Note: the PDK is modified. The flow below ran on ASAP7 with modified .lib files, in which the cells' delays, pin capacitances and power were randomly rescaled. The results are therefore not those of the original ASAP7. The other PDK files (.lef, .gds, wire RC) are unchanged.

`config.mk`:
```
export PLATFORM = asap7
export DESIGN_NAME = breakout_pixel_gen
export DESIGN_NICKNAME = d
export VERILOG_FILES = /design/src/rtl/breakout_pixel_gen.sv
export SDC_FILE = /design/constraint.sdc
export NUM_CORES = 1
export LEC_CHECK = 0
export ABC_AREA = 1
export BUFFER_PORTS_ARGS = -buffer_cell BUFx2_ASAP7_75t_R
export CAP_MARGIN = 20
export CORE_ASPECT_RATIO = 1.75
export CORE_UTILIZATION = 35
export CORNER = TC
export CTS_CLUSTER_DIAMETER = 40
export CTS_CLUSTER_SIZE = 14
export DETAILED_ROUTE_END_ITERATION = 8
export SETUP_SLACK_MARGIN = 20.0
export SLEW_MARGIN = 20
export SYNTH_ARGS = -nofsm -noshare
export SYNTH_HDL_FRONTEND = slang
export SYNTH_SLANG_ARGS = --single-unit
export TC_NLDM_LIB_FILES = /design/modified/asap7sc7p5t_AO_RVT_TT_nldm_211120.lib /design/modified/asap7sc7p5t_INVBUF_RVT_TT_nldm_220122.lib /design/modified/asap7sc7p5t_OA_RVT_TT_nldm_211120.lib /design/modified/asap7sc7p5t_SIMPLE_RVT_TT_nldm_211120.lib /design/modified/asap7sc7p5t_SEQ_RVT_TT_nldm_220123.lib
```
`constraint.sdc`:
```
# times in ps, capacitances in fF
create_clock -name clock -period 590 [get_ports clock]
set_input_delay 0 -clock clock [delete_from_list [all_inputs] [get_ports clock]]
set_output_delay 0 -clock clock [all_outputs]
set_load 10 [all_outputs]
```
`src/rtl/breakout_pixel_gen.sv`:
```
// breakout_pixel_gen: Breakout game core (paddle, ball, bricks) with a registered
// 4-bit RGB pixel path and one-pixel-delayed sync outputs.
// Define BREAKOUT_BRICKS_EN to build the brick row; otherwise bricksLeft reads 0.
module breakout_pixel_gen (
    input  logic       clock,
    input  logic       reset,
    input  logic       pTick,
    input  logic       videoON,
    input  logic [9:0] pixelX,
    input  logic [9:0] pixelY,
    input  logic       hSync,
    input  logic       vSync,
    input  logic       btnLeft,
    input  logic       btnRight,
    input  logic       btnLaunch,
    output logic [3:0] vgaRed,
    output logic [3:0] vgaGreen,
    output logic [3:0] vgaBlue,
    output logic       hSyncDly,
    output logic       vSyncDly,
    output logic       ballLost,
    output logic [3:0] bricksLeft
);
    localparam int unsigned H_ACTIVE    = 640;
    localparam int unsigned V_ACTIVE    = 480;
    localparam int unsigned WALL_W      = 16;
    localparam int unsigned PADDLE_W    = 64;
    localparam int unsigned PADDLE_H    = 8;
    localparam int unsigned PADDLE_Y    = 448;
    localparam int unsigned PADDLE_V    = 4;
    localparam int unsigned BALL_SIZE   = 8;
    localparam int unsigned BALL_V      = 2;
    localparam int unsigned LOST_FRAMES = 60;
    localparam int unsigned PADDLE_MAX  = H_ACTIVE - WALL_W - PADDLE_W;

    localparam logic [1:0] S_SERVE = 2'd0;
    localparam logic [1:0] S_PLAY  = 2'd1;
    localparam logic [1:0] S_LOST  = 2'd2;

    logic [1:0]        state, state_nx;
    logic [9:0]        paddle_x, paddle_nx;
    logic [9:0]        ball_x, ball_x_nx, ball_y, ball_y_nx;
    logic              dx_neg, dx_neg_nx, dy_neg, dy_neg_nx;
    logic [5:0]        lost_cnt, lost_cnt_nx;
    logic              lost_nx;
    logic signed [10:0] vel_x, vel_y, sum_x, sum_y;
    logic              frame_tick_c, paddle_hit_c;
    logic              ball_px_c, paddle_px_c, wall_px_c, brick_px_c, brick_any_c;
    logic [11:0]       colour_c;

    assign frame_tick_c = pTick && (pixelX == 10'(0)) && (pixelY == 10'(V_ACTIVE + 1));

`ifdef BREAKOUT_BRICKS_EN
    localparam int unsigned NUM_BRICKS = 8;
    localparam int unsigned BRICK_W    = 76;
    localparam int unsigned BRICK_Y0   = 64;
    localparam int unsigned BRICK_Y1   = 80;

    logic [7:0] brick_map, brick_map_nx, brick_hit_c, brick_clr_c;
    logic [3:0] bricks_left;

    function automatic logic [3:0] popcnt8(input logic [7:0] v);
        logic [3:0] n;
        n = 4'd0;
        for (int i = 0; i < 8; i++) n = n + 4'(v[i]);
        return n;
    endfunction

    // Ball-box and current-pixel overlap against each live brick
    always_comb begin
        brick_hit_c = '0;
        brick_px_c  = 1'b0;
        for (int i = 0; i < NUM_BRICKS; i++) begin
            if (brick_map[i]
                && (ball_y + 10'(BALL_SIZE) > 10'(BRICK_Y0)) && (ball_y < 10'(BRICK_Y1))
                && (ball_x + 10'(BALL_SIZE) > 10'(WALL_W + BRICK_W * i))
                && (ball_x < 10'(WALL_W + BRICK_W * (i + 1))))
                brick_hit_c[i] = 1'b1;
            if (brick_map[i]
                && (pixelY >= 10'(BRICK_Y0)) && (pixelY < 10'(BRICK_Y1))
                && (pixelX >= 10'(WALL_W + BRICK_W * i))
                && (pixelX < 10'(WALL_W + BRICK_W * (i + 1))))
                brick_px_c = 1'b1;
        end
    end

    // Only the lowest-index overlapping brick is cleared
    assign brick_clr_c = brick_hit_c & (~brick_hit_c + 8'd1);
    assign brick_any_c = |brick_hit_c;
    assign bricksLeft  = bricks_left;
`else
    assign brick_px_c  = 1'b0;
    assign brick_any_c = 1'b0;
    assign bricksLeft  = 4'd0;
`endif

    assign paddle_hit_c = !dy_neg
        && (ball_y + 10'(BALL_SIZE) >= 10'(PADDLE_Y))
        && (ball_y + 10'(BALL_SIZE) < 10'(PADDLE_Y + PADDLE_H))
        && (ball_x < paddle_x + 10'(PADDLE_W))
        && (ball_x + 10'(BALL_SIZE) > paddle_x);

    // Next game state, evaluated once per frame tick
    always_comb begin
        state_nx    = state;
        paddle_nx   = paddle_x;
        ball_x_nx   = ball_x;
        ball_y_nx   = ball_y;
        dx_neg_nx   = dx_neg;
        dy_neg_nx   = dy_neg;
        lost_cnt_nx = lost_cnt;
        lost_nx     = 1'b0;
        vel_x       = '0;
        vel_y       = '0;
        sum_x       = '0;
        sum_y       = '0;
`ifdef BREAKOUT_BRICKS_EN
        brick_map_nx = brick_map;
`endif
        if (frame_tick_c) begin
            if (btnLeft && !btnRight)
                paddle_nx = (paddle_x >= 10'(WALL_W + PADDLE_V)) ? paddle_x - 10'(PADDLE_V) : 10'(WALL_W);
            else if (btnRight && !btnLeft)
                paddle_nx = (paddle_x <= 10'(PADDLE_MAX - PADDLE_V)) ? paddle_x + 10'(PADDLE_V) : 10'(PADDLE_MAX);

            case (state)
                S_SERVE: begin
                    ball_x_nx = paddle_nx + 10'(PADDLE_W / 2 - BALL_SIZE / 2);
                    ball_y_nx = 10'(PADDLE_Y - BALL_SIZE);
                    if (btnLaunch) begin
                        state_nx  = S_PLAY;
                        dx_neg_nx = 1'b0;
                        dy_neg_nx = 1'b1;
                    end
                end
                S_PLAY: begin
                    if (ball_y + 10'(BALL_SIZE) >= 10'(V_ACTIVE)) begin
                        state_nx    = S_LOST;
                        lost_nx     = 1'b1;
                        lost_cnt_nx = '0;
                    end else begin
                        if (ball_x <= 10'(WALL_W))
                            dx_neg_nx = 1'b0;
                        else if (ball_x + 10'(BALL_SIZE) >= 10'(H_ACTIVE - WALL_W))
                            dx_neg_nx = 1'b1;
                        if (ball_y <= 10'(WALL_W))
                            dy_neg_nx = 1'b0;
                        else if (brick_any_c)
                            dy_neg_nx = !dy_neg;
                        else if (paddle_hit_c)
                            dy_neg_nx = 1'b1;
`ifdef BREAKOUT_BRICKS_EN
                        brick_map_nx = brick_map & ~brick_clr_c;
`endif
                        vel_x     = dx_neg_nx ? -$signed(11'(BALL_V)) : $signed(11'(BALL_V));
                        vel_y     = dy_neg_nx ? -$signed(11'(BALL_V)) : $signed(11'(BALL_V));
                        sum_x     = $signed({1'b0, ball_x}) + vel_x;
                        sum_y     = $signed({1'b0, ball_y}) + vel_y;
                        ball_x_nx = 10'(sum_x);
                        ball_y_nx = 10'(sum_y);
                    end
                end
                S_LOST: begin
                    if (lost_cnt == 6'(LOST_FRAMES - 1)) begin
                        state_nx  = S_SERVE;
                        ball_x_nx = paddle_nx + 10'(PADDLE_W / 2 - BALL_SIZE / 2);
                        ball_y_nx = 10'(PADDLE_Y - BALL_SIZE);
`ifdef BREAKOUT_BRICKS_EN
                        brick_map_nx = 8'hFF;
`endif
                    end else begin
                        lost_cnt_nx = lost_cnt + 6'd1;
                    end
                end
                default: state_nx = S_SERVE;
            endcase
        end
    end

    // Game state register
    always_ff @(posedge clock) begin
        if (!reset) begin
            state    <= S_SERVE;
            paddle_x <= 10'((H_ACTIVE - PADDLE_W) / 2);
            ball_x   <= 10'((H_ACTIVE - PADDLE_W) / 2 + PADDLE_W / 2 - BALL_SIZE / 2);
            ball_y   <= 10'(PADDLE_Y - BALL_SIZE);
            dx_neg   <= 1'b0;
            dy_neg   <= 1'b1;
            lost_cnt <= '0;
            ballLost <= 1'b0;
`ifdef BREAKOUT_BRICKS_EN
            brick_map   <= 8'hFF;
            bricks_left <= 4'd8;
`endif
        end else begin
            state    <= state_nx;
            paddle_x <= paddle_nx;
            ball_x   <= ball_x_nx;
            ball_y   <= ball_y_nx;
            dx_neg   <= dx_neg_nx;
            dy_neg   <= dy_neg_nx;
            lost_cnt <= lost_cnt_nx;
            ballLost <= lost_nx;
`ifdef BREAKOUT_BRICKS_EN
            brick_map   <= brick_map_nx;
            bricks_left <= popcnt8(brick_map_nx);
`endif
        end
    end

    // Colour of the current pixel, ball over paddle over brick over wall
    always_comb begin
        ball_px_c   = (state != S_LOST)
                      && (pixelX >= ball_x) && (pixelX < ball_x + 10'(BALL_SIZE))
                      && (pixelY >= ball_y) && (pixelY < ball_y + 10'(BALL_SIZE));
        paddle_px_c = (pixelX >= paddle_x) && (pixelX < paddle_x + 10'(PADDLE_W))
                      && (pixelY >= 10'(PADDLE_Y)) && (pixelY < 10'(PADDLE_Y + PADDLE_H));
        wall_px_c   = (pixelX < 10'(WALL_W)) || (pixelX >= 10'(H_ACTIVE - WALL_W))
                      || (pixelY < 10'(WALL_W));
        if (ball_px_c)        colour_c = 12'hFFF;
        else if (paddle_px_c) colour_c = 12'h00F;
        else if (brick_px_c)  colour_c = 12'hF00;
        else if (wall_px_c)   colour_c = 12'h888;
        else                  colour_c = 12'h000;
    end

    // Pixel output and sync delay, advanced on each pixel tick
    always_ff @(posedge clock) begin
        if (!reset) begin
            {vgaRed, vgaGreen, vgaBlue} <= 12'h000;
            hSyncDly <= 1'b0;
            vSyncDly <= 1'b0;
        end else if (pTick) begin
            {vgaRed, vgaGreen, vgaBlue} <= videoON ? colour_c : 12'h000;
            hSyncDly <= hSync;
            vSyncDly <= vSync;
        end
    end
endmodule
```
`asap7_excerpts/config.mk`:
```
# From asap7/config.mk (excerpt)
# A value set with ?= is a default, which the design's own settings replace.
export DONT_USE_CELLS          = *x1p*_ASAP7* *xp*_ASAP7*
export DONT_USE_CELLS          += SDF* ICG*
export IO_PLACER_H             ?= M4
export IO_PLACER_V             ?= M5
export PLACE_DENSITY ?= 0.60
export MIN_ROUTING_LAYER       ?= M2
export MIN_CLK_ROUTING_LAYER   ?= M4
export MAX_ROUTING_LAYER       ?= M7
```
`asap7_excerpts/tech.lef`:
```
# From asap7/lef/asap7_tech_1x_201209.lef (excerpt)
LAYER M1
  TYPE ROUTING ;
  DIRECTION VERTICAL ;
  PITCH 0.036 ;
  WIDTH 0.018 ;
END M1
LAYER M2
  TYPE ROUTING ;
  DIRECTION HORIZONTAL ;
  WIDTH 0.018 ;
  PITCH 0.045 0.036 ;
END M2
LAYER M3
  TYPE ROUTING ;
  DIRECTION VERTICAL ;
  PITCH 0.036 ;
  WIDTH 0.018 ;
END M3
LAYER M4
  TYPE ROUTING ;
  DIRECTION HORIZONTAL ;
  PITCH 0.048 ;
  WIDTH 0.024 ;
END M4
LAYER M5
  TYPE ROUTING ;
  DIRECTION VERTICAL ;
  PITCH 0.048 ;
  WIDTH 0.024 ;
END M5
LAYER M6
  TYPE ROUTING ;
  DIRECTION HORIZONTAL ;
  PITCH 0.064 ;
  WIDTH 0.032 ;
END M6
LAYER M7
  TYPE ROUTING ;
  DIRECTION VERTICAL ;
  PITCH 0.064 ;
  WIDTH 0.032 ;
  TYPE ROUTING ;
  DIRECTION VERTICAL ;
END M7
# From asap7/lef/asap7sc7p5t_28_R_1x_220121a.lef (excerpt)
SITE asap7sc7p5t
  CLASS CORE ;
  SIZE 0.054 BY 0.270 ;
END asap7sc7p5t
```
`asap7_excerpts/setRC.tcl`:
```
# From asap7/setRC.tcl (excerpt)
# kohm/um and fF/um, for estimates until the routed wires are extracted.
set_layer_rc -layer M2 -resistance 4.62311E-02 -capacitance 1.84542E-01
set_layer_rc -layer M3 -resistance 3.63251E-02 -capacitance 1.53955E-01
set_layer_rc -layer M4 -resistance 2.03083E-02 -capacitance 1.89434E-01
set_layer_rc -layer M5 -resistance 1.93005E-02 -capacitance 1.71593E-01
set_layer_rc -layer M6 -resistance 1.18619E-02 -capacitance 1.76146E-01
set_layer_rc -layer M7 -resistance 1.25311E-02 -capacitance 1.47030E-01
set_wire_rc -signal -resistance 3.23151E-02 -capacitance 1.73323E-01
set_wire_rc -clock -resistance 5.13971E-02 -capacitance 1.44549E-01
```
`asap7_excerpts/modified/cells.lib`:
```
/* modified .lib (not the original values) */
/* Excerpt of the modified library that the flow read. It holds, for a selection of cell families,
   the type with the most total area after synthesis (run 1). Some cells of the worst setup path
   after layout (run 1) are included. Some of that path's arcs have their delay table, with only the
   index points near the path's slews and loads. Where several tables fit an arc's edges, the
   slowest sets its delay; tables that set no delay on this path are left out. The other tables are
   samples, cut to their first index points. Units and nominal conditions, the same in each file,
   are given once. Other cells, attributes and tables are omitted. */
/* /design/modified/asap7sc7p5t_AO_RVT_TT_nldm_211120.lib (modified) */
library (asap7sc7p5t_AO_RVT_TT_nldm_211120) {
  delay_model : table_lookup;
  capacitive_load_unit (1,ff);
  leakage_power_unit : "1pW";
  time_unit : "1ps";
  voltage_unit : "1V";
  nom_voltage : 0.7;
  lu_table_template (delay_template_7x7_x1) {
    variable_1 : input_net_transition;
    variable_2 : total_output_net_capacitance;
  }
  power_lut_template (power_template_7x7_x1) {
    variable_1 : input_transition_time;
    variable_2 : total_output_net_capacitance;
  }
  cell (AO21x1_ASAP7_75t_R) {
    area : 0.08748;
    pin (Y) {
      direction : output;
      function : "(A1 * A2) + (B)";
      max_capacitance : 46.08;
      timing () {
        related_pin : "A1";
        timing_sense : positive_unate;
        timing_type : combinational;
        cell_fall (delay_template_7x7_x1) {
          index_1 ("5, 10, 20");
          index_2 ("0.72, 1.44");
          values ( \
            "11.4278, 13.1897", \
            "12.2777, 14.0419", \
            "14.1678, 15.9252" \
          );
        }
      }
    }
    pin (A1) {
      direction : input;
      capacitance : 0.489302;
      rise_capacitance : 0.489302;
      fall_capacitance : 0.481782;
    }
    pin (A2) {
      direction : input;
      capacitance : 0.501618;
      rise_capacitance : 0.501618;
      fall_capacitance : 0.501257;
    }
    pin (B) {
      direction : input;
      capacitance : 0.502249;
      rise_capacitance : 0.496769;
      fall_capacitance : 0.502249;
    }
  }
  cell (AOI21x1_ASAP7_75t_R) {
    area : 0.11664;
    leakage_power () {
      value : 238.683;
    }
    pin (Y) {
      direction : output;
      function : "(!A1 * !B) + (!A2 * !B)";
      max_capacitance : 23.04;
      internal_power () {
        related_pin : "B";
        when : "(!A1 * !A2)";
        rise_power (power_template_7x7_x1) {
          index_1 ("5, 10");
          index_2 ("0.36, 0.72");
          values ( \
            "0.218145, 0.221539", \
            "0.213204, 0.217426" \
          );
        }
      }
    }
    pin (A1) {
      direction : input;
      capacitance : 0.979018;
      rise_capacitance : 0.96697;
      fall_capacitance : 0.979018;
    }
    pin (A2) {
      direction : input;
      capacitance : 0.847694;
      rise_capacitance : 0.847694;
      fall_capacitance : 0.846969;
    }
    pin (B) {
      direction : input;
      capacitance : 0.998246;
      rise_capacitance : 0.998246;
      fall_capacitance : 0.996512;
    }
  }
}
/* /design/modified/asap7sc7p5t_INVBUF_RVT_TT_nldm_220122.lib (modified) */
library (asap7sc7p5t_INVBUF_RVT_TT_nldm_211120) {
  lu_table_template (delay_template_7x7_x1) {
    variable_1 : input_net_transition;
    variable_2 : total_output_net_capacitance;
  }
  cell (BUFx2_ASAP7_75t_R) {
    area : 0.0729;
    leakage_power () {
      value : 244.203;
    }
    pin (Y) {
      direction : output;
      function : "A";
      max_capacitance : 92.16;
      timing () {
        related_pin : "A";
        timing_sense : positive_unate;
        timing_type : combinational;
        cell_rise (delay_template_7x7_x1) {
          index_1 ("5, 10, 20");
          index_2 ("1.44, 2.88, 5.76");
          values ( \
            "14.2255, 17.0106, 22.0294", \
            "15.7187, 18.4453, 23.5561", \
            "18.4324, 21.1775, 26.1741" \
          );
        }
      }
    }
    pin (A) {
      direction : input;
      capacitance : 0.512908;
      rise_capacitance : 0.512908;
      fall_capacitance : 0.512861;
    }
  }
  cell (INVx1_ASAP7_75t_R) {
    area : 0.04374;
    leakage_power () {
      value : 104.876;
    }
    pin (Y) {
      direction : output;
      function : "!A";
      max_capacitance : 46.08;
      timing () {
        related_pin : "A";
        timing_sense : negative_unate;
        timing_type : combinational;
        cell_fall (delay_template_7x7_x1) {
          index_1 ("20, 40");
          index_2 ("1.44, 2.88, 5.76, 11.52");
          values ( \
            "12.5718, 17.2976, 26.0352, 43.6151", \
            "16.7532, 23.1082, 32.9461, 50.4357" \
          );
        }
      }
    }
    pin (A) {
      direction : input;
      capacitance : 0.545537;
      rise_capacitance : 0.545537;
      fall_capacitance : 0.545289;
    }
  }
}
/* /design/modified/asap7sc7p5t_OA_RVT_TT_nldm_211120.lib (modified) */
library (asap7sc7p5t_OA_RVT_TT_nldm_211120) {
  lu_table_template (delay_template_7x7_x1) {
    variable_1 : input_net_transition;
    variable_2 : total_output_net_capacitance;
  }
  cell (OA21x2_ASAP7_75t_R) {
    area : 0.10206;
    leakage_power () {
      value : 200.939;
    }
    pin (Y) {
      direction : output;
      function : "(A1 * B) + (A2 * B)";
      max_capacitance : 92.16;
    }
    pin (A1) {
      direction : input;
      capacitance : 0.493669;
      rise_capacitance : 0.486959;
      fall_capacitance : 0.493669;
    }
    pin (A2) {
      direction : input;
      capacitance : 0.520553;
      rise_capacitance : 0.519692;
      fall_capacitance : 0.520553;
    }
    pin (B) {
      direction : input;
      capacitance : 0.509662;
      rise_capacitance : 0.509662;
      fall_capacitance : 0.502949;
    }
  }
  cell (OAI21x1_ASAP7_75t_R) {
    area : 0.11664;
    pin (Y) {
      direction : output;
      function : "(!A1 * !A2) + (!B)";
      max_capacitance : 46.08;
      timing () {
        related_pin : "A2";
        timing_sense : negative_unate;
        timing_type : combinational;
        cell_rise (delay_template_7x7_x1) {
          index_1 ("10, 20, 40");
          index_2 ("1.44, 2.88, 5.76");
          values ( \
            "10.9012, 15.1374, 23.5256", \
            "12.9065, 17.1421, 25.5376", \
            "16.0589, 20.9312, 29.5461" \
          );
        }
      }
    }
    pin (A1) {
      direction : input;
      capacitance : 0.990036;
      rise_capacitance : 0.990036;
      fall_capacitance : 0.976375;
    }
    pin (A2) {
      direction : input;
      capacitance : 0.847722;
      rise_capacitance : 0.847722;
      fall_capacitance : 0.847656;
    }
    pin (B) {
      direction : input;
      capacitance : 1.11311;
      rise_capacitance : 1.11121;
      fall_capacitance : 1.11311;
    }
  }
}
/* /design/modified/asap7sc7p5t_SIMPLE_RVT_TT_nldm_211120.lib (modified) */
library (asap7sc7p5t_SIMPLE_RVT_TT_nldm_211120) {
  lu_table_template (delay_template_7x7_x1) {
    variable_1 : input_net_transition;
    variable_2 : total_output_net_capacitance;
  }
  power_lut_template (power_template_7x7_x1) {
    variable_1 : input_transition_time;
    variable_2 : total_output_net_capacitance;
  }
  cell (AND2x2_ASAP7_75t_R) {
    area : 0.08748;
    pin (Y) {
      direction : output;
      function : "(A * B)";
      max_capacitance : 92.16;
      timing () {
        related_pin : "B";
        timing_sense : positive_unate;
        timing_type : combinational;
        cell_fall (delay_template_7x7_x1) {
          index_1 ("5, 10");
          index_2 ("1.44, 2.88, 5.76");
          values ( \
            "10.6443, 12.3772, 15.344", \
            "11.5908, 13.3333, 16.2985" \
          );
        }
      }
    }
    pin (A) {
      direction : input;
      capacitance : 0.613824;
      rise_capacitance : 0.613824;
      fall_capacitance : 0.597031;
    }
    pin (B) {
      direction : input;
      capacitance : 0.668429;
      rise_capacitance : 0.668052;
      fall_capacitance : 0.668429;
    }
  }
  cell (AND3x1_ASAP7_75t_R) {
    area : 0.08748;
    leakage_power () {
      value : 113.859;
    }
    pin (Y) {
      direction : output;
      function : "(A * B * C)";
      max_capacitance : 46.08;
    }
    pin (A) {
      direction : input;
      capacitance : 0.748989;
      rise_capacitance : 0.74816;
      fall_capacitance : 0.748989;
    }
    pin (B) {
      direction : input;
      capacitance : 0.702329;
      rise_capacitance : 0.702329;
      fall_capacitance : 0.687198;
    }
    pin (C) {
      direction : input;
      capacitance : 0.701408;
      rise_capacitance : 0.701408;
      fall_capacitance : 0.684882;
    }
  }
  cell (FAx1_ASAP7_75t_R) {
    area : 0.20412;
    pin (CON) {
      direction : output;
      function : "(!A * !B) + (!A * !CI) + (!B * !CI)";
      max_capacitance : 46.08;
      timing () {
        related_pin : "CI";
        timing_sense : negative_unate;
        timing_type : combinational;
        when : "(A * !B)";
        cell_fall (delay_template_7x7_x1) {
          index_1 ("40, 80, 160");
          index_2 ("0.72, 1.44");
          values ( \
            "13.9317, 16.917", \
            "18.1982, 22.0866", \
            "23.553, 28.8838" \
          );
        }
      }
    }
    pin (SN) {
      direction : output;
      function : "(A * B * !CI) + (A * !B * CI) + (!A * B * CI) + (!A * !B * !CI)";
      max_capacitance : 46.08;
    }
    pin (A) {
      direction : input;
      capacitance : 1.99139;
      rise_capacitance : 1.98739;
      fall_capacitance : 1.99139;
    }
    pin (B) {
      direction : input;
      capacitance : 2.17641;
      rise_capacitance : 2.17549;
      fall_capacitance : 2.17641;
    }
    pin (CI) {
      direction : input;
      capacitance : 1.62896;
      rise_capacitance : 1.62661;
      fall_capacitance : 1.62896;
    }
  }
  cell (MAJx2_ASAP7_75t_R) {
    area : 0.13122;
    leakage_power () {
      value : 316.592;
    }
    pin (Y) {
      direction : output;
      function : "(A * B) + (A * C) + (B * C)";
      max_capacitance : 92.16;
    }
    pin (A) {
      direction : input;
      capacitance : 0.651404;
      rise_capacitance : 0.651007;
      fall_capacitance : 0.651404;
    }
    pin (B) {
      direction : input;
      capacitance : 1.2292;
      rise_capacitance : 1.21946;
      fall_capacitance : 1.2292;
    }
    pin (C) {
      direction : input;
      capacitance : 1.04532;
      rise_capacitance : 1.04532;
      fall_capacitance : 1.04441;
    }
  }
  cell (NAND2x1_ASAP7_75t_R) {
    area : 0.08748;
    leakage_power () {
      value : 192.507;
    }
    pin (Y) {
      direction : output;
      function : "(!A) + (!B)";
      max_capacitance : 46.08;
      timing () {
        related_pin : "B";
        timing_sense : negative_unate;
        timing_type : combinational;
        cell_fall (delay_template_7x7_x1) {
          index_1 ("5, 10, 20");
          index_2 ("1.44, 2.88, 5.76");
          values ( \
            "6.06184, 8.97484, 14.7459", \
            "7.19215, 10.0901, 15.8896", \
            "9.17616, 12.422, 18.1899" \
          );
        }
      }
    }
    pin (A) {
      direction : input;
      capacitance : 1.27734;
      rise_capacitance : 1.27734;
      fall_capacitance : 1.23062;
    }
    pin (B) {
      direction : input;
      capacitance : 1.27753;
      rise_capacitance : 1.27561;
      fall_capacitance : 1.27753;
    }
  }
  cell (NOR2x1_ASAP7_75t_R) {
    area : 0.08748;
    leakage_power () {
      value : 137.045;
    }
    pin (Y) {
      direction : output;
      function : "(!A * !B)";
      max_capacitance : 46.08;
      internal_power () {
        related_pin : "B";
        rise_power (power_template_7x7_x1) {
          index_1 ("5, 10, 20");
          index_2 ("0.72, 1.44");
          values ( \
            "0.166499, 0.169762", \
            "0.16122, 0.166241", \
            "0.157596, 0.160271" \
          );
        }
      }
    }
    pin (A) {
      direction : input;
      capacitance : 0.921251;
      rise_capacitance : 0.886644;
      fall_capacitance : 0.921251;
    }
    pin (B) {
      direction : input;
      capacitance : 0.935806;
      rise_capacitance : 0.935806;
      fall_capacitance : 0.933533;
    }
  }
  cell (NOR2x2_ASAP7_75t_R) {
    area : 0.1458;
    pin (Y) {
      direction : output;
      function : "(!A * !B)";
      max_capacitance : 92.16;
      timing () {
        related_pin : "B";
        timing_sense : negative_unate;
        timing_type : combinational;
        cell_rise (delay_template_7x7_x1) {
          index_1 ("10, 20");
          index_2 ("2.88, 5.76, 11.52");
          values ( \
            "8.88265, 12.8682, 20.6523", \
            "11.0469, 15.0335, 22.8786" \
          );
        }
      }
    }
    pin (A) {
      direction : input;
      capacitance : 1.77633;
      rise_capacitance : 1.71363;
      fall_capacitance : 1.77633;
    }
    pin (B) {
      direction : input;
      capacitance : 1.88676;
      rise_capacitance : 1.88676;
      fall_capacitance : 1.88004;
    }
  }
  cell (OR3x1_ASAP7_75t_R) {
    area : 0.08748;
    leakage_power () {
      value : 122.495;
    }
    pin (Y) {
      direction : output;
      function : "(A) + (B) + (C)";
      max_capacitance : 46.08;
      timing () {
        related_pin : "A";
        timing_sense : positive_unate;
        timing_type : combinational;
        cell_rise (delay_template_7x7_x1) {
          index_1 ("5, 10");
          index_2 ("0.72, 1.44");
          values ( \
            "8.7811, 10.8009", \
            "9.88706, 11.903" \
          );
        }
      }
    }
    pin (A) {
      direction : input;
      capacitance : 0.792622;
      rise_capacitance : 0.792622;
      fall_capacitance : 0.789812;
    }
    pin (B) {
      direction : input;
      capacitance : 0.741103;
      rise_capacitance : 0.725936;
      fall_capacitance : 0.741103;
    }
    pin (C) {
      direction : input;
      capacitance : 0.741486;
      rise_capacitance : 0.724904;
      fall_capacitance : 0.741486;
    }
  }
  cell (TIELOx1_ASAP7_75t_R) {
    area : 0.04374;
    leakage_power () {
      value : 3.55952;
    }
    pin (L) {
      direction : output;
      function : "0";
    }
  }
  cell (XOR2x2_ASAP7_75t_R) {
    area : 0.16038;
    leakage_power () {
      value : 478.59;
    }
    pin (Y) {
      direction : output;
      function : "(A * !B) + (!A * B)";
      max_capacitance : 92.16;
      timing () {
        related_pin : "A";
        timing_sense : negative_unate;
        timing_type : combinational;
        when : "B";
        cell_rise (delay_template_7x7_x1) {
          index_1 ("5, 10");
          index_2 ("1.44, 2.88, 5.76");
          values ( \
            "21.8732, 24.4651, 28.8973", \
            "22.9827, 25.57, 30.0047" \
          );
        }
      }
    }
    pin (A) {
      direction : input;
      capacitance : 1.11421;
      rise_capacitance : 1.01537;
      fall_capacitance : 1.11421;
    }
    pin (B) {
      direction : input;
      capacitance : 1.17616;
      rise_capacitance : 1.17616;
      fall_capacitance : 1.16685;
    }
  }
}
/* /design/modified/asap7sc7p5t_SEQ_RVT_TT_nldm_220123.lib (modified) */
library (asap7sc7p5t_SEQ_RVT_TT_nldm_220123) {
  lu_table_template (delay_template_7x7) {
    variable_1 : input_net_transition;
    variable_2 : total_output_net_capacitance;
  }
  power_lut_template (passive_power_template_7x1) {
    variable_1 : input_transition_time;
  }
  cell (DFFHQNx1_ASAP7_75t_R) {
    area : 0.2916;
    leakage_power () {
      value : 323.929;
    }
    pin (QN) {
      direction : output;
      function : "IQN";
      max_capacitance : 46.08;
      timing () {
        related_pin : "CLK";
        timing_sense : non_unate;
        timing_type : rising_edge;
        cell_rise (delay_template_7x7) {
          index_1 ("20, 40");
          index_2 ("5.76, 11.52");
          values ( \
            "47.576, 61.9931", \
            "50.8727, 65.2981" \
          );
        }
      }
    }
    pin (CLK) {
      direction : input;
      capacitance : 0.417768;
      rise_capacitance : 0.417531;
      fall_capacitance : 0.417768;
      internal_power () {
        when : "(!D * !QN)";
        fall_power (passive_power_template_7x1) {
          index_1 ("5, 10, 20");
          values ( \
            "0.510715, 0.50766, 0.50241" \
          );
        }
      }
    }
    pin (D) {
      direction : input;
      capacitance : 0.491763;
      rise_capacitance : 0.491763;
      fall_capacitance : 0.489021;
    }
    ff (IQN,IQNN) {
      clocked_on : "CLK";
      next_state : "!D";
    }
  }
}
```
(results with the modified .lib)
### Word-level counts from Yosys, hierarchy flattened

Cells that the tools add are included.

| storage, ports and cells | value |
|---|---|
| logic and storage cells | 124 |
| output and inout port bits | 19 |
| input bits | 29 |
| register bits after elaboration | 55 |

| operators by class | value |
|---|---|
| $add $sub $neg | 9 |
| eq/ne operators | 10 |
| magnitude comparators | 21 |
| reductions and logical operators | 30 |
| multiplexer cells | 41 |

Operators with widths:

| kind | number |
|---|---|
| $mux 10 | 11 |
| $pmux 10 s3 | 2 |
| $mux 12 | 4 |
| $lt 10x10->1 | 4 |
| $ge 10x10->1 | 3 |
| $ge 10x9->1 const B | 3 |
| $add 10x10->10 | 2 |
| $add 10x4->10 const B | 2 |
| $ge 10x10->1 const B | 2 |
| $le 10x5->1 const B | 2 |
| $lt 10x5->1 const B | 2 |
| $lt 10x9->1 const B | 2 |
| $reduce_and 4->1 | 4 |
| $logic_and 1x1->1 | 15 |
| $mux 1 | 15 |
| $mux 6 | 2 |
| $ne 2x2->1 const B | 6 |
| $pmux 6 s2 | 1 |
| $add 10x3->10 const B | 1 |
| $add 10x5->10 const B | 1 |
| $add 10x7->10 const B | 1 |
| $eq 10x9->1 const B | 1 |
| $ge 10x5->1 const B | 1 |
| $gt 10x10->1 | 1 |
| 16 further kinds | 23 |

### Depth between registers and ports, before layout

Gate-level depths: netlist (run 1).

| depth | value |
|---|---|
| word-level depth | 15 |
| gate-level depth with buffers | 21 |
| mapped depth without buffers | 20 |

### Worst setup path before layout (run 1)

OpenSTA, ideal clock, no wires.

| path | value |
|---|---|
| path kind | reg-to-reg |
| start | register ball_x[3] |
| end | register ball_x[9] |
| arrival | 328.8 ps |
| period minus slack after synthesis | 337.7 ps |
| path buffers | 1 |
| stages on the path, launching flop included | 22 |
| required time | 581.1 ps |
| setup time | 8.9 ps |
| slack | 252.3 ps |
| cells stage by stage | DFFHQNx1 BUFx6f NOR2x2 AND2x4 XOR2x2 AOI21x1 AO21x1 AND2x2 NOR2x2 INVx1 FAx1 INVx1 FAx1 FAx1 INVx1 NAND2x1 OAI21x1 NAND2x1 OAI21x1 OAI21x1 AO21x1 AOI21x1 |

| between the ends | value |
|---|---|
| cells in the longest elaborated chain, start to end | 11 |
| elaborated cells between the ends (all ways) | 12 |
| classes of those cells | add/sub: 2; order compare: 2; mux: 8 |

RTL lines:

| item | line | RTL |
|---|---|---|
| from (decl) | 42 | `logic [9:0] ball_x, ball_x_nx, ball_y, ball_y_nx;` |
| from (signal assigned) | 185 | `ball_x <= 10'((H_ACTIVE - PADDLE_W) / 2 + PADDLE_W / 2 - BALL_SIZE / 2);` |
| from (signal assigned) | 198 | `ball_x <= ball_x_nx;` |
| $add 10x4->10 | 144 | `else if (ball_x + 10'(BALL_SIZE) >= 10'(H_ACTIVE - WALL_W))` |
| $ge 10x10->1 | 144 |  |
| $mux 1 | 144 |  |
| $mux 1 | 142 | `if (ball_x <= 10'(WALL_W))` |
| $mux 1 | 137 | `if (ball_y + 10'(BALL_SIZE) >= 10'(V_ACTIVE)) begin` |
| $mux 1 | 126 | `case (state)` |
| $mux 1 | 120 | `if (frame_tick_c) begin` |
| $mux 10 | 155 | `vel_x = dx_neg_nx ? -$signed(11'(BALL_V)) : $signed(11'(BALL_V));` |
| $add 10x10->10 * | 157 | `sum_x = $signed({1'b0, ball_x}) + vel_x;` |
| $mux 10 * | 137 |  |
| $pmux 10 s3 * | 126 |  |

Every way passes the cells marked *; elsewhere a longest branch is shown, timed or not. The select of a mux whose other input is x is not followed.
A chain may end at the register's enable or synchronous reset.

### Worst setup path after layout (run 1)

Ends and elaborated chain as after synthesis.

### Use of the excerpt's cells after synthesis (run 1)

Cells by type:

| cell type | number | area (sq um) |
|---|---|---|
| DFFHQNx1 | 46 | 13.414 |
| AOI21x1 | 50 | 5.832 |
| NOR2x1 | 64 | 5.599 |
| AO21x1 | 58 | 5.074 |
| INVx1 | 98 | 4.287 |
| NAND2x1 | 48 | 4.199 |
| XOR2x2 | 26 | 4.170 |
| OA21x2 | 37 | 3.776 |
| AND3x1 | 37 | 3.237 |
| AND2x2 | 33 | 2.887 |
| BUFx2 | 39 | 2.843 |
| OAI21x1 | 22 | 2.566 |
| NOR2x2 | 8 | 1.166 |
| OR3x1 | 13 | 1.137 |
| MAJx2 | 8 | 1.050 |
| FAx1 | 4 | 0.816 |
| TIELOx1 | 1 | 0.044 |
| other types (27) | 129 | 17.161 |
| all cells | 721 | 79.257 |

### Slew, load and delay along the final worst setup path (run 1)

Loads are pin plus wire capacitance. Wire resistance can move a delay away from a plain table lookup.

| launch | value |
|---|---|
| path kind | reg-to-reg |
| clock arrival at the launching flip-flop | 48.2 ps |

Arcs:

| cell type | arc | edges | input wire delay (ps) | input transition (ps) | output load (fF) | cell delay (ps) |
|---|---|---|---|---|---|---|
| DFFHQNx1 | CLK->QN | rise->rise | 0.0 | 22.6 | 10.91 | 60.4 |
| NOR2x2 | A->Y | rise->fall | 1.0 | 66.5 | 9.26 | 28.2 |
| AND2x4 | A->Y | fall->fall | 1.2 | 35.0 | 6.30 | 18.5 |
| XOR2x2 | A->Y | fall->rise | 0.4 | 9.3 | 3.09 | 25.7 |
| AOI21x1 | B->Y | rise->fall | 0.1 | 13.7 | 0.51 | 4.9 |
| AO21x1 | A1->Y | fall->fall | 0.0 | 7.8 | 1.29 | 13.2 |
| AND2x2 | B->Y | fall->fall | 0.2 | 8.0 | 5.16 | 15.1 |
| NOR2x2 | B->Y | fall->rise | 0.3 | 13.0 | 11.17 | 20.3 |
| INVx1 | A->Y | rise->fall | 1.3 | 38.4 | 4.00 | 26.3 |
| FAx1 | CI->CON | fall->rise | 0.2 | 33.5 | 0.60 | 15.1 |
| INVx1 | A->Y | rise->fall | 0.0 | 22.1 | 1.67 | 13.8 |
| FAx1 | CI->CON | fall->rise | 0.1 | 15.6 | 2.86 | 22.1 |
| FAx1 | CI->CON | rise->fall | 0.1 | 41.0 | 0.67 | 13.8 |
| INVx1 | A->Y | fall->rise | 0.0 | 16.1 | 1.93 | 14.8 |
| NAND2x1 | A->Y | rise->fall | 0.2 | 19.9 | 1.58 | 9.5 |
| OAI21x1 | A2->Y | fall->rise | 0.1 | 10.1 | 1.89 | 12.2 |
| NAND2x1 | B->Y | rise->fall | 0.1 | 17.9 | 2.23 | 10.4 |
| OAI21x1 | A2->Y | fall->rise | 0.2 | 13.5 | 1.56 | 11.9 |
| OAI21x1 | A2->Y | rise->fall | 0.1 | 16.0 | 0.57 | 7.4 |
| AO21x1 | B->Y | fall->fall | 0.0 | 19.3 | 0.89 | 14.6 |
| AOI21x1 | A2->Y | fall->rise | 0.1 | 6.4 | 0.54 | 5.7 |

| end of the path | value |
|---|---|
| arrival | 418.0 ps |
| required time | 632.4 ps |
| slack | 214.4 ps |

(results with the modified .lib)
==> results of run 1 <==
cells by family (layout without fill, tap and decap cells):
kind of cell,Yosys count,in the layout
simple gates,231,231
compound gates,233,233
fa+ha+maj,12,12
xor+xnor,35,35
flops,46,46
buf+inv,163,186
other cells,1,4
flip-flops by register name, indices dropped and copies added (netlist names), 2 cells and up:
| register | count |
|---|---|
| ball_x | 10 |
| state | 2 |
| vgaBlue | 2 |
| ball_y | 9 |
| paddle_x | 10 |
| vgaRed | 2 |
| lost_cnt | 6 |
worst max-delay path, cell delays in order, from the launching register on:
cell                  delay [ps]
DFFHQNx1_ASAP7_75t_R          60
NOR2x2_ASAP7_75t_R            28
AND2x4_ASAP7_75t_R            19
XOR2x2_ASAP7_75t_R            26
AOI21x1_ASAP7_75t_R            5
AO21x1_ASAP7_75t_R            13
AND2x2_ASAP7_75t_R            15
NOR2x2_ASAP7_75t_R            20
INVx1_ASAP7_75t_R             26
FAx1_ASAP7_75t_R              15
INVx1_ASAP7_75t_R             14
FAx1_ASAP7_75t_R              22
FAx1_ASAP7_75t_R              14
INVx1_ASAP7_75t_R             15
NAND2x1_ASAP7_75t_R            9
OAI21x1_ASAP7_75t_R           12
NAND2x1_ASAP7_75t_R           10
OAI21x1_ASAP7_75t_R           12
OAI21x1_ASAP7_75t_R            7
AO21x1_ASAP7_75t_R            15
AOI21x1_ASAP7_75t_R            6
routing by layer:
metal / GRT usage / share of wire / wire length (um) / up-vias
M1: - / - / - / 2455
M2: 0.138 / 0.29 / 592 / 3378
M3: 0.228 / 0.63 / 1280 / 227
M4: 0.00980 / 0.041 / 83 / 50
M5: 0.0290 / 0.040 / 81 / 0
M6: 0 / 0 / 0 / 0
M7: 0 / 0 / 0 / -
where the power goes:
part | switching, mW | leakage [nW] | internal (mW) | total, mW
Clock | 0.0333 | 2.46 | 0.0260 | 0.0593
Combinational | 0.0205 | 121 | 0.0103 | 0.0310
Sequential | 0.000115 | 14.1 | 0.0820 | 0.0821
per-stage QoR:
| step | power [mW] | instances | utilization |
|---|---|---|---|
| 2_1_floorplan | 0.107 | 724 | - |
| 3_3_place_gp | 0.115 | 862 | 0.369 |
| 3_5_place_dp | 0.115 | 862 | 0.369 |
| 4_1_cts | 0.173 | 893 | 0.382 |
| 5_1_grt | 0.177 | 893 | 0.382 |
| 6_report | 0.172 | 893 | 0.382 |
final timing paths:
kind / slack (ps) / end / cells after the start / startpoint
max: 214 / ball_x[9] / 20 / ball_x[3]
min: 3 / paddle_x[3] / 5 / btnRight
max reg2reg: 214 / ball_x[9] / 20 / ball_x[3]
min reg2reg: 38 / dx_neg / 2 / dx_neg
Yosys cell counts:
library cell           n  share of area
AOI211x1_ASAP7_75t_R   5          0.011
TIELOx1_ASAP7_75t_R    1        0.00055
AND5x1_ASAP7_75t_R     4         0.0059
AO221x1_ASAP7_75t_R   12          0.022
FAx1_ASAP7_75t_R       4          0.010
BUFx2_ASAP7_75t_R     39          0.036
OA22x2_ASAP7_75t_R     1         0.0018
NOR2x2_ASAP7_75t_R     8          0.015
NOR3x2_ASAP7_75t_R     1         0.0037
AND2x2_ASAP7_75t_R    33          0.036
XNOR2x2_ASAP7_75t_R    8          0.016
INVx3_ASAP7_75t_R      2         0.0018
NOR2x1_ASAP7_75t_R    64          0.071
OAI22x1_ASAP7_75t_R    6          0.011
INVx4_ASAP7_75t_R      1         0.0011
AOI221x1_ASAP7_75t_R   4          0.010
OR4x1_ASAP7_75t_R      1         0.0013
OA21x2_ASAP7_75t_R    37          0.048
XNOR2x1_ASAP7_75t_R    1         0.0022
AO22x1_ASAP7_75t_R     7          0.012
AOI21x1_ASAP7_75t_R   50          0.074
AND4x1_ASAP7_75t_R     9          0.012
OA211x2_ASAP7_75t_R    6         0.0088
AOI22x1_ASAP7_75t_R   17          0.031
NOR3x1_ASAP7_75t_R     6          0.012
AO31x2_ASAP7_75t_R     2         0.0059
MAJx2_ASAP7_75t_R      8          0.013
BUFx6f_ASAP7_75t_R     5         0.0092
AND3x1_ASAP7_75t_R    37          0.041
XOR2x2_ASAP7_75t_R    26          0.053
OAI21x1_ASAP7_75t_R   22          0.032
AO21x1_ASAP7_75t_R    58          0.064
AO32x1_ASAP7_75t_R     6         0.0088
AND3x2_ASAP7_75t_R     1         0.0013
NAND2x1_ASAP7_75t_R   48          0.053
OR3x1_ASAP7_75t_R     13          0.014
INVx2_ASAP7_75t_R     10         0.0074
NAND3x1_ASAP7_75t_R    3         0.0061
AND2x4_ASAP7_75t_R     2         0.0037
DFFHQNx1_ASAP7_75t_R  46           0.17
OR2x2_ASAP7_75t_R      1         0.0011
BUFx3_ASAP7_75t_R      7         0.0077
BUFx4f_ASAP7_75t_R     1         0.0015
INVx1_ASAP7_75t_R     98          0.054
timing repair:
item,in CTS,in global routing
hold buffers,23,0
hold endpoints to repair,12,0
resized for setup,0,0
setup buffers,0,0
area by class of cell:
type,instances,area [um^2]
multi-input combinational,511,56.4
timing repair buffer,67,4.90
tie,4,0.175
inverter,111,5.10
tap,146,4.26
clock buffer,7,0.919
clock inverter,1,0.321
fill,1194,138
sequential,46,13.4
==> impl.org, run 1 <==
** STA
- Clock skew on the completed layout was measured at 3.15 ps.
- Number of endpoints failing setup at the final stage :: 0
- Fraction of the cycle the final worst path needs :: 0.637
- Final-report hold violation count :: 0
- Slew headroom :: 0.634
- Worst hold slack :: 2.86 ps
- Clock period minus worst slack :: 376 ps
- In the final timing run, aggregate negative setup slack is 0 ps.
- Number of max-slew violations in the final report :: 0
- Slew at the pin closest to its max-slew limit :: 117 ps
- Timing would allow up to 2660 MHz.
- Setup repair after global routing left no endpoint under its margin.
- Setup slack on the critical path of the routed design comes to 214 ps.

** Floorplan
- In this run the horizontal extent of the chip is 13.4 um.
- Area of the core :: 224 um^2
- For this configuration, the core starts out at a cell density of 0.355.
- The floorplan step defined a die boundary enclosing 293 um^2.
- Num ports :: 48
- Y dimension of the die :: 21.9 um
- In this run the core area contains 73 standard-cell rows.

** Logic synthesis
- Library cells used by synthesis :: 44
- Summing every instance area after synthesis gives 79.3 um^2.
- Counting every instance in the synthesized netlist gives 721.
- By area, the combinational part of the netlist is dominated by compound AO/OA/AOI/OAI gates.
- Of the total synthesized cell area, the portion taken by full adders, half adders and majority gates is 0.0235.
- Post-synthesis share of cell area spent on and, or, nand and nor gates :: 0.277
- Number of flip-flops and latches in the synthesized netlist :: 46
- Sequential element share of the synthesized area :: 0.169
- The complex-gate fraction of the synthesized area is 0.340.
- Synth Area per Inst :: 0.110 um^2
- Parity-gate share of the synthesized area counting xor and xnor cells :: 0.0710
- For this run, the number of Yosys warnings is 1.

** Pwr
- VDD sags by at most 750 uV.
- P_leak :: 138 nW
- Dividing total power by cell area gives a power density of 2020 mW/mm^2.

** Placed design
- Timing analysis after detailed placement gives a worst setup slack of 219 ps.
- Routability-driven placement finished with a final weighted congestion of 0.588.
- After detailed placement, the total cell area comes to 82.6 um^2.
- Port buffering added 43 buffers.
- Dpl hpwl :: 1.69 mm

** Clock tree
- Clock latency on the worst-skew pair, taken at its later pin, is 49 ps.
- Clock transition at the register clock pins on the worst setup and hold paths after CTS :: 24 ps
- The tree is rooted in a BUFx4_ASAP7_75t_R.
- Maximum clock insertion buffer count :: 2
- The clock tree synthesis step divided the H-tree into 2 levels.
- Number of buffers inserted during clock tree synthesis :: 5
- Clock tree from TritonCTS :: built
- The clock drives 46 sinks.

** Hold path
- HP Class :: in -> reg

** Global routing
- The first global-routing pass estimated 3.12 mm of wire.
- Across every metal layer, demand over resource in global routing totals 0.0859.
- Entering global routing, the biggest net connects 21 pins.
- Global routing finished with a remaining overflow of 0.
- Vias in the first global route :: 5964

** Finish
- ANT cells :: 0
- Proportion of layout cells with a drive suffix above 1 :: 0.297
- From synthesis to final layout, the design area changed by 7.85%.
- Total non-filler cell area in the finished layout :: 85.5 um^2
- Leaving out fill and tap cells, the most frequent cell in the layout is INVx1_ASAP7_75t_R.
- Commonest cells after routing, fill and taps aside :: 98 x INVx1_ASAP7_75t_R, 66 x BUFx2_ASAP7_75t_R, 64 x NOR2x1_ASAP7_75t_R, 58 x AO21x1_ASAP7_75t_R, 50 x AOI21x1_ASAP7_75t_R
- The net count of the finished layout is 779.

** Outcome
- The run finished with clean final reports.

** Routing
- The detailed router placed 6110 vias in this run.
- The routed design has 2.03 mm of wire.
- Post-route antenna net violation count :: 0
- After detailed routing, the average wire length per cell comes to 2.28 um.
- After detailed routing, the number of vias per cell comes to 6.84.
- Drt first pass iters :: 4
- In the routed design, unresolved DRC markers number 0.
- Detailed Route Iter0 Violations :: 109

** Worst setup path
- Kind of launch point of the worst setup path :: flop
- Endpoint arrival time on the critical path :: 418 ps
- Critical path class :: reg -> reg
- Required time of the critical path :: 632 ps
- STA classifies the critical path endpoint as a flop.
- Crit-path max FO :: 9

** Run
- Across the run, the number of max-cap violations was 0.
(Power assumes the default switching activity.)
==> run 2: changes to the inputs <==
Clock period 590 ps to 320 ps, I/O delays scaled along.
(results with the modified .lib)
==> run 2 against run 1 <==
Wire length increased by 0.93%. First-iteration DRC count is 7.3% higher. Clock-buffer cell count decreased by 2. Clock power grew 53%. Die area unchanged. Critical endpoint is now ball_x[8].
==> impl.org, run 2 (synthesized netlist as in run 1, its figures left out) <==
** Worst setup path
- Endpoint arrival time on the critical path :: 343 ps (-75 ps)
- Critical Path Max Stage Delay :: 45 ps (-15 ps)
- Critical path's slowest cell :: DFFHQNx1_ASAP7_75t_R
- The worst setup path is of the reg -> reg kind.
- Kind of launch point of the worst setup path :: flop
- Worst-path cell chain :: NOR2x2 -> AND2x4 -> XOR2x2 -> AOI21x1 -> AO21x1 -> AND2x4 -> NOR2x2 -> INVx4 -> FAx1 -> INVx1 -> FAx1 -> BUFx3 -> AO21x1 -> AO21x1 -> NAND2x1 -> OAI22x1 -> XOR2x2 -> AOI22x1 -> OAI21x1
- Most Frequent Cell on Critical Path :: AO21x1_ASAP7_75t_R
- Length in cells of the worst reg-to-reg path :: 19 (-5.0%)
- Crit-path max FO :: 5 (-4)
- The required time at the worst-slack endpoint was 360 ps (-272 ps).
- Element type at the critical path end :: flop

** Outcome
- Result of the run :: complete, no violations

** Finish
- The share of post-route cells with drive strength above 1 is 0.352 (+0.0544).
- Number of nets in the final layout :: 837 (+7.4%)
- Layout overhead on the synthesized area :: 14.4%
- Leaving out fill and tap cells, the most frequent cell in the layout is INVx1_ASAP7_75t_R.
- The footprint of the multi-input gates came to 56.6 um^2 (+0.31%).
- Total non-filler cell area in the finished layout :: 90.6 um^2 (+6.0%)
- In the layout the commonest cells are 97 x INVx1_ASAP7_75t_R, 65 x BUFx2_ASAP7_75t_R, 62 x NOR2x1_ASAP7_75t_R, 58 x AO21x1_ASAP7_75t_R, 58 x BUFx3_ASAP7_75t_R.
- ANT cells :: 0 (unchanged)
- Sequential cell area :: 13.4 um^2 (unchanged)
- Fin util :: 0.406 (+0.0231)
- Count of filler cells inserted in the layout :: 1216 (+1.8%)
- The largest registers in the layout are ball_x: 10 flops, paddle_x: 10 flops, ball_y: 9 flops.

** Placed design
- Dpl hpwl :: 1.69 mm (+0.19%)
- Post-Place Cell Area :: 85.9 um^2 (+4.0%)
- The weighted congestion at the end of routability-driven global placement came to 0.620 (+5.5%).
- Setup slack after placement :: 13.0 ps (-206 ps)
- Port Buf Inserts :: 43 (unchanged)

** Pwr
- Sequential power share :: 0.506 (+0.030)
- The part of the power in combinational logic was 0.190 (+0.010).
- Part of the total power dissipated in the clock network :: 0.304 (-0.040)
- Fraction of power spent switching nets :: 0.335 (+0.0217)
- Power per cell area :: 3300 mW/mm^2 (+64%)
- The switching power is 0.100 mW (+86%).
- P_leak :: 160 nW (+16%)
- The worst-case vdd ir drop is 1540 uV (+110%).
- Cell internal power dissipation :: 0.199 mW (+68%)

** Clock tree
- The number of sinks driven by the clock tree came to 46 (unchanged).
- The H-tree depth reported by CTS is 2 (unchanged).
- The root buffer cell chosen for the clock tree is BUFx4_ASAP7_75t_R.
- The TritonCTS buffer count came to 5 (unchanged).
- The clock-pin slew on the worst setup and hold paths came to 25 ps (about the same).
- Clock tree from TritonCTS :: built
- Maximum clock insertion buffer count :: 2 (unchanged)
- Clock latency at the later pin of the worst-skew pair :: 50 ps (about the same)

** Run
- Max-cap check violation count :: 0 (unchanged)

** STA
- The number of failing hold endpoints at the final stage came to 0 (unchanged).
- Maximum clock skew at final layout :: 3.51 ps (+0.360 ps)
- Number of max-slew violations in the final report :: 0 (unchanged)
- RSZ-0062 raised after global routing :: yes
- The final setup violation count was 0 (unchanged).
- The share of the clock period used by the worst path is 0.945 (+0.309).
- The summed negative setup slack over all endpoints was 0 ps (unchanged).
- Slew headroom :: 0.716 (+0.0812)
- Peak Freq :: 3310 MHz (+24%)
- The transition at the pin with the smallest max-transition slack came to 91.0 ps (-26.0 ps).
- Worst Slack Setup Final :: 17.5 ps (-197 ps)
- Clock period minus worst slack :: 302 ps (-73.2 ps)

** Routing
- DRC violations left :: 0 (unchanged)
- WL/cell :: 2.16 um (-5.2%)
- The via count was 6324 (+3.5%).
- The number of violations reported at the end of detailed-routing iteration 0 was 117 (+7.3%).
- Average via count per standard cell :: 6.65 (-2.8%)
- The number of nets with antenna violations after detailed routing is 0 (unchanged).
- The total detailed-routing wirelength came to 2.05 mm (+0.93%).
- Drt first pass iters :: 3 (-1)

** Global routing
- The maximum number of pins on one net before global-route repair came to 24 (+14%).
- The global-route congestion overflow total is 0 (unchanged).
- The wire length of the first global-routing pass was 3.14 mm (+0.74%).
- All-layer global routing usage :: 0.0865 (+0.000569)
- The via count of the first global-routing pass was 6187 (+3.7%).

** Floorplan
- The starting utilization of the core area was 0.355 (unchanged).
- Total die area :: 293 um^2 (unchanged)
- The row count is 73 (unchanged).
- Die X-Extent :: 13.4 um (unchanged)
- The die span in y came to 21.9 um (unchanged).
- The core outline area came to 224 um^2 (unchanged).
- The number of placed I/O pins came to 48 (unchanged).

** Hold path
- HP Class :: in -> reg
- Worst hold path stage count :: 6 (+1)
-- run 2: cell count changes in the layout (fill, tap and decap cells not counted), sizes merged --
| cell | before | now |
|---|---|---|
| BUF | 74 | 130 |
| INV | 111 | 113 |
-- run 2: worst max-delay path: cells and delay by family (launching register included) --
family / cells / cell delay [ps]
AO/OA/AOI/OAI: 7 / 73
AND/OR/NAND/NOR: 5 / 63
flip-flops: 1 / 45
XOR/XNOR: 2 / 42
buffers and inverters: 3 / 41
adder cells (fa/ha/maj): 2 / 25
-- run 2: final cells by class --
| type | instances | area share |
|---|---|---|
| Sequential cell | 46 | 0.148 |
| Inverter | 111 | 0.0568 |
| Tie cell | 4 | 0.00193 |
| Multi-Input combinational cell | 511 | 0.624 |
| Clock inverter | 3 | 0.00547 |
| Timing Repair Buffer | 125 | 0.111 |
| Tap cell | 146 | 0.0470 |
| Clock buffer | 5 | 0.00563 |
-- run 2: power groups by stage --
stage / Combinational [mW] / Clock (mW) / Sequential [mW]
floorplan: 0.0398 / 0 / 0.158
global placement: 0.0532 / 0 / 0.158
detailed placement: 0.0532 / 0 / 0.158
CTS: 0.0566 / 0.0934 / 0.151
global route: 0.0594 / 0.0978 / 0.151
finish: 0.0567 / 0.0909 / 0.151
-- run 2: metal layers --
layer  vias up  GRT usage  part of all wire  wire length, um
M6           0          0                 0                0
M5           0     0.0403             0.059              122
M3         206      0.221              0.61             1240
M7           -          0                 0                0
M1        2571          -                 -                -
M2        3493      0.141              0.29              599
M4          54    0.00899             0.042               87
-- run 2: repair_timing --
action,in CTS,in global routing
setup buffers,7,15
pin swaps,8,18
setup endpoints to repair,4,8
resized for setup,1,5
hold buffers,22,0
hold endpoints to repair,13,0
-- run 2: metrics by stage --
stage / hold slack, ps / total power [mW] / instances
2_1_floorplan: 9.02 / 0.198 / 724
3_3_place_gp: 22.3 / 0.211 / 899
3_5_place_dp: 22.7 / 0.211 / 899
4_1_cts: 1.75 / 0.301 / 936
5_1_grt: 2.99 / 0.309 / 951
6_report: 3.86 / 0.299 / 951
-- run 2: worst paths after layout --
| kind | start | to | slack [ps] |
|---|---|---|---|
| setup / recovery | ball_x[3] | ball_x[8] | 18 |
| hold / removal | pixelY[0] | ball_y[6] | 4 |
| setup reg to reg | ball_x[3] | ball_x[8] | 18 |
| hold reg to reg | lost_cnt[4] | lost_cnt[4] | 38 |
==> run 3: changes to the inputs <==
Settings changed: ABC_AREA 1 to 0, CELL_PAD_IN_SITES_DETAIL_PLACEMENT set to 0, CELL_PAD_IN_SITES_GLOBAL_PLACEMENT set to 1, PLACE_DENSITY_LB_ADDON set to 0.1.
(results with the modified .lib)
==> run 3 against run 2 <==
Largest cell class unchanged. Power is 4.6% higher. Sequential power barely moved. Critical path type unchanged. Wire length up 4.2%. Final cell count is 4.3% lower. Die area is 0.42% higher.
==> impl.org, run 3 <==
** Global routing
- Vias in the first global route :: 6127 (-0.97%)
- All-layer global routing usage :: 0.0883 (+0.00181)
- The wire length of the first global-routing pass was 3.22 mm (+2.5%).
- Global route overflow :: 0 (unchanged)
- Maximum number of pins on one net before global-route repair :: 35 (+46%)

** Finish
- The library cell used most frequently in the layout, excluding fill and tap cells, is INVx1_ASAP7_75t_R.
- The antenna diode instance count is 0 (unchanged).
- Sequential cell area :: 13.4 um^2 (unchanged)
- The layout net count came to 796 (-4.9%).
- The filler cell count was 1220 (+0.33%).
- Biggest registers after layout :: ball_x: 10 flops, paddle_x: 10 flops, ball_y: 9 flops
- Relative to the synthesized area, the layout overhead comes to 12.6%.
- Commonest cells after routing, fill and taps aside :: 64 x INVx1_ASAP7_75t_R, 63 x BUFx3_ASAP7_75t_R, 58 x BUFx2_ASAP7_75t_R, 47 x AO21x1_ASAP7_75t_R, 46 x DFFHQNx1_ASAP7_75t_R
- The share of post-route cells with drive strength above 1 came to 0.442 (+0.0909).
- Area used by multi-input combinational logic :: 56.4 um^2 (-0.31%)

** Routing
- Drt first pass iters :: 3 (unchanged)
- Total routed wirelength :: 2.14 mm (+4.2%)
- Average via count per standard cell :: 7.13 (+7.2%)
- Number of vias after detailed routing :: 6490 (+2.6%)
- Post-route antenna net violation count :: 0 (unchanged)
- The number of violations reported at the end of detailed-routing iteration 0 is 110 (-6.0%).
- Routed wl M4 :: 76 um (-13%)
- The detailed-routing wirelength on M2 came to 683 um (+14%).
- DRC violations left :: 0 (unchanged)
- WL/cell :: 2.35 um (+8.9%)
- Top layer in use :: M5
- The M3 wire length came to 1.32 mm (+6.0%).

** Clock tree
- CTS placed an instance of BUFx4_ASAP7_75t_R at the clock tree root.
- Level count of the clock H-tree :: 2 (unchanged)
- The TritonCTS buffer count came to 5 (unchanged).
- The worst-case clock buffer depth came to 2 (unchanged).
- The insertion delay to the later sink of the worst-skew pair is 50 ps (about the same).
- Num Clock Sinks :: 46 (unchanged)
- Clock transition at the register clock pins on the worst setup and hold paths after CTS :: 24 ps (about the same)
- Clock tree from TritonCTS :: built

** Pwr
- Power per cell area :: 3490 mW/mm^2 (+5.8%)
- The part of the power in combinational logic is 0.206 (+0.016).
- Sequential power share :: 0.484 (-0.022)
- Fraction of power spent switching nets :: 0.314 (-0.0209)
- P_leak :: 157 nW (-1.6%)
- Final total power :: 0.313 mW (+4.6%)
- The worst-case vdd ir drop was 1540 uV (+0.33%).
- The switching power came to 0.0982 mW (-1.9%).
- The power share of the clock group was 0.310 (+0.006).
- Cell internal power dissipation :: 0.214 mW (+7.9%)

** Logic synthesis
- The register bit count reported by yosys came to 46 (unchanged).
- Counting instances in the post-synthesis netlist gives the leading cell types as 68 x BUFx2_ASAP7_75t_R, 66 x INVx1_ASAP7_75t_R, 48 x AO21x1_ASAP7_75t_R.
- Netlist area before placement :: 79.6 um^2 (+0.48%)
- The average cell area after synthesis was 0.113 um^2 (+3.2%).
- In the post-synthesis netlist, the cell with the most instances is BUFx2_ASAP7_75t_R.
- Of all cell types, the one taking the most synthesized area is DFFHQNx1_ASAP7_75t_R.
- The number of distinct standard cells referenced by the synthesized netlist is 49 (+11%).
- The number of warnings printed during yosys synthesis is 1 (unchanged).
- Among all flip-flop cells after synthesis, the most frequent one is DFFHQNx1_ASAP7_75t_R.
- The area share of the largest cell type after synthesis is 0.168 (-0.000806).
- The async set-reset flop share out of synthesis is 0 (unchanged).
- The sequential element share of the synthesized area came to 0.168 (-0.000806).
- Cell types occupying the most area after synthesis :: DFFHQNx1_ASAP7_75t_R 17%, BUFx2_ASAP7_75t_R 6.2%, XNOR2x2_ASAP7_75t_R 5.6%, AO21x1_ASAP7_75t_R 5.3%, OA211x2_ASAP7_75t_R 5.0%
- The gate count of the mapped netlist is 702 (-2.6%).

** Run
- Max-cap check violation count :: 0 (unchanged)

** Placed design
- Gpl congestion :: 0.550 (-11%)
- Port Buf Inserts :: 43 (unchanged)
- Dpl hpwl :: 1.75 mm (+3.7%)

** Floorplan
- Num ports :: 48 (unchanged)
- Area of the core :: 224 um^2 (unchanged)
- Total die area :: 294 um^2 (+0.42%)
- The die span in x was 13.4 um (+0.20%).
- The starting utilization of the core area is 0.356 (+0.00170).
- The row count is 73 (unchanged).
- Y dimension of the die :: 22.0 um (+0.22%)

** STA
- The relative slew slack was 0.689 (-0.0267).
- RSZ-0062 raised after global routing :: yes
- The maximum frequency from static timing analysis was 3180 MHz (-3.8%).
- The transition at the pin with the smallest max-transition slack was 99.6 ps (+8.54 ps).
- Number of max-slew violations in the final report :: 0 (unchanged)
- The share of the clock period used by the worst path was 0.982 (+0.0370).
- The worst-case clock skew was 4.22 ps (+0.715 ps).
- The number of failing hold endpoints at the final stage came to 0 (unchanged).
- Number of endpoints failing setup at the final stage :: 0 (unchanged)
- Clock period minus worst slack :: 314 ps (+11.8 ps)
- The worst slack on hold paths came to 3.60 ps (-0.269 ps).

** Outcome
- Result of the run :: complete, no violations

** Worst setup path
- Among all stages on the critical path, the largest delay is contributed by OR5x2_ASAP7_75t_R.
- The maximum fanout along the worst path came to 7 (+2).
- Required time of the critical path :: 367 ps (+7 ps)
- The count of buffering cells on the critical path with inverters included was 3 (unchanged).
- STA classifies the critical path startpoint as a flop.
- The biggest cell delay along the critical path was 45 ps (about the same).
- Worst-path cell chain :: OR5x2 -> BUFx6f -> NAND3x1 -> AND4x1 -> AOI21x1 -> AO211x2 -> AOI221x1 -> OA21x2 -> INVx8 -> FAx1 -> INVx2 -> AND2x2 -> AND3x1 -> OA211x2 -> XOR2x1 -> AO32x1
- Critical path class :: reg -> reg
- Endpoint arrival time on the critical path :: 361 ps (+19 ps)
- STA classifies the critical path endpoint as a flop.
- Grouping stages by cell kind, the critical path spends the most delay in compound AO/OA/AOI/OAI gates.

** Hold path
- The tightest min-delay check is of the in -> reg type.
==> run 3: cell types whose count changed after synthesis, sizes merged, moves of 10 or more <==
| cell | change |
|---|---|
| OR3 | +19 |
| OR2 | +23 |
| BUF | +29 |
| NOR2 | -44 |
| XOR2 | -15 |
| AOI21 | -41 |
| OA211 | +28 |
| MAJ | +10 |
| INV | -42 |
| OR4 | +13 |
| XNOR2 | +22 |
==> run 3: area by class of cell <==
class	instances	area share
multi-input cells	505	0.629
flip-flops and latches	46	0.150
repair buffers	132	0.126
well taps	146	0.0475
inverters	69	0.0356
clock buffers	6	0.00797
clock inverters	2	0.00211
tie cells	4	0.00195
==> run 3: through the flow <==
stage,instances,setup TNS [ps],instance area (um^2),util,setup WS (ps)
floorplan,705,-59.7,79.8,-,-31.0
global placement,876,0,86.4,0.386,7.36
detailed placement,876,0,86.4,0.386,3.81
CTS,908,0,89.3,0.400,5.50
global route,910,-8.54,89.7,0.401,-5.05
finish,910,0,89.7,0.401,5.67
==> run 3: kinds of logic (layout without fill, tap and decap cells) <==
logic type                 Yosys count  after routing  synth area share
and+or+nand+nor                    240            240             0.282
AOI/OAI and AO/OA                  201            201             0.300
DFF                                 46             46             0.168
buffers and inverters              150            209             0.123
other                                1              4          0.000549
xor gates and xnor gates            42             42            0.0853
adders and majority gates           22             22            0.0399
==> run 3: power groups by stage <==
stage                     combinational, mW  sequential (mW)  clock (mW)
after CTS                            0.0645            0.152       0.101
after detailed placement             0.0620            0.158           0
after floorplan                      0.0511            0.158           0
final                                0.0643            0.152      0.0969
after global routing                 0.0674            0.152       0.105
after global placement               0.0615            0.158           0
==> run 3: final timing paths <==
path	start	end	slack [ps]	depth (start not counted)
setup reg to reg	ball_x[7]	ball_y[9]	6	16
setup / recovery	ball_x[7]	ball_y[9]	6	16
hold / removal	pixelY[0]	ballLost	4	6
hold reg to reg	paddle_x[0]	paddle_x[0]	42	1
==> run 3: per-layer routing <==
metal / global-route usage / vias to the layer above
M3: 0.231 / 237
M6: 0 / 0
M5: 0.0226 / 0
M4: 0.0136 / 44
M2: 0.149 / 3642
M7: 0 / -
M1: - / 2567
==> run 3: timing repair <==
item | CTS | global route
endpoints found under the hold margin | 12 | 0
setup endpoints to repair | 5 | 9
resized for setup | 2 | 7
setup buffers | 9 | 2
pin swaps | 19 | 8
hold buffers | 15 | 0
==> run 3: worst reg2reg max path, stage by stage, from the launching register on <==
cell                  delay (ps)
DFFHQNx1_ASAP7_75t_R          45
OR5x2_ASAP7_75t_R             46
BUFx6f_ASAP7_75t_R            20
NAND3x1_ASAP7_75t_R            9
AND4x1_ASAP7_75t_R            18
AOI21x1_ASAP7_75t_R            7
AO211x2_ASAP7_75t_R           14
AOI221x1_ASAP7_75t_R           9
OA21x2_ASAP7_75t_R            24
INVx8_ASAP7_75t_R              8
FAx1_ASAP7_75t_R              20
INVx2_ASAP7_75t_R             11
AND2x2_ASAP7_75t_R            13
AND3x1_ASAP7_75t_R            10
OA211x2_ASAP7_75t_R           25
XOR2x1_ASAP7_75t_R            16
AO32x1_ASAP7_75t_R            16
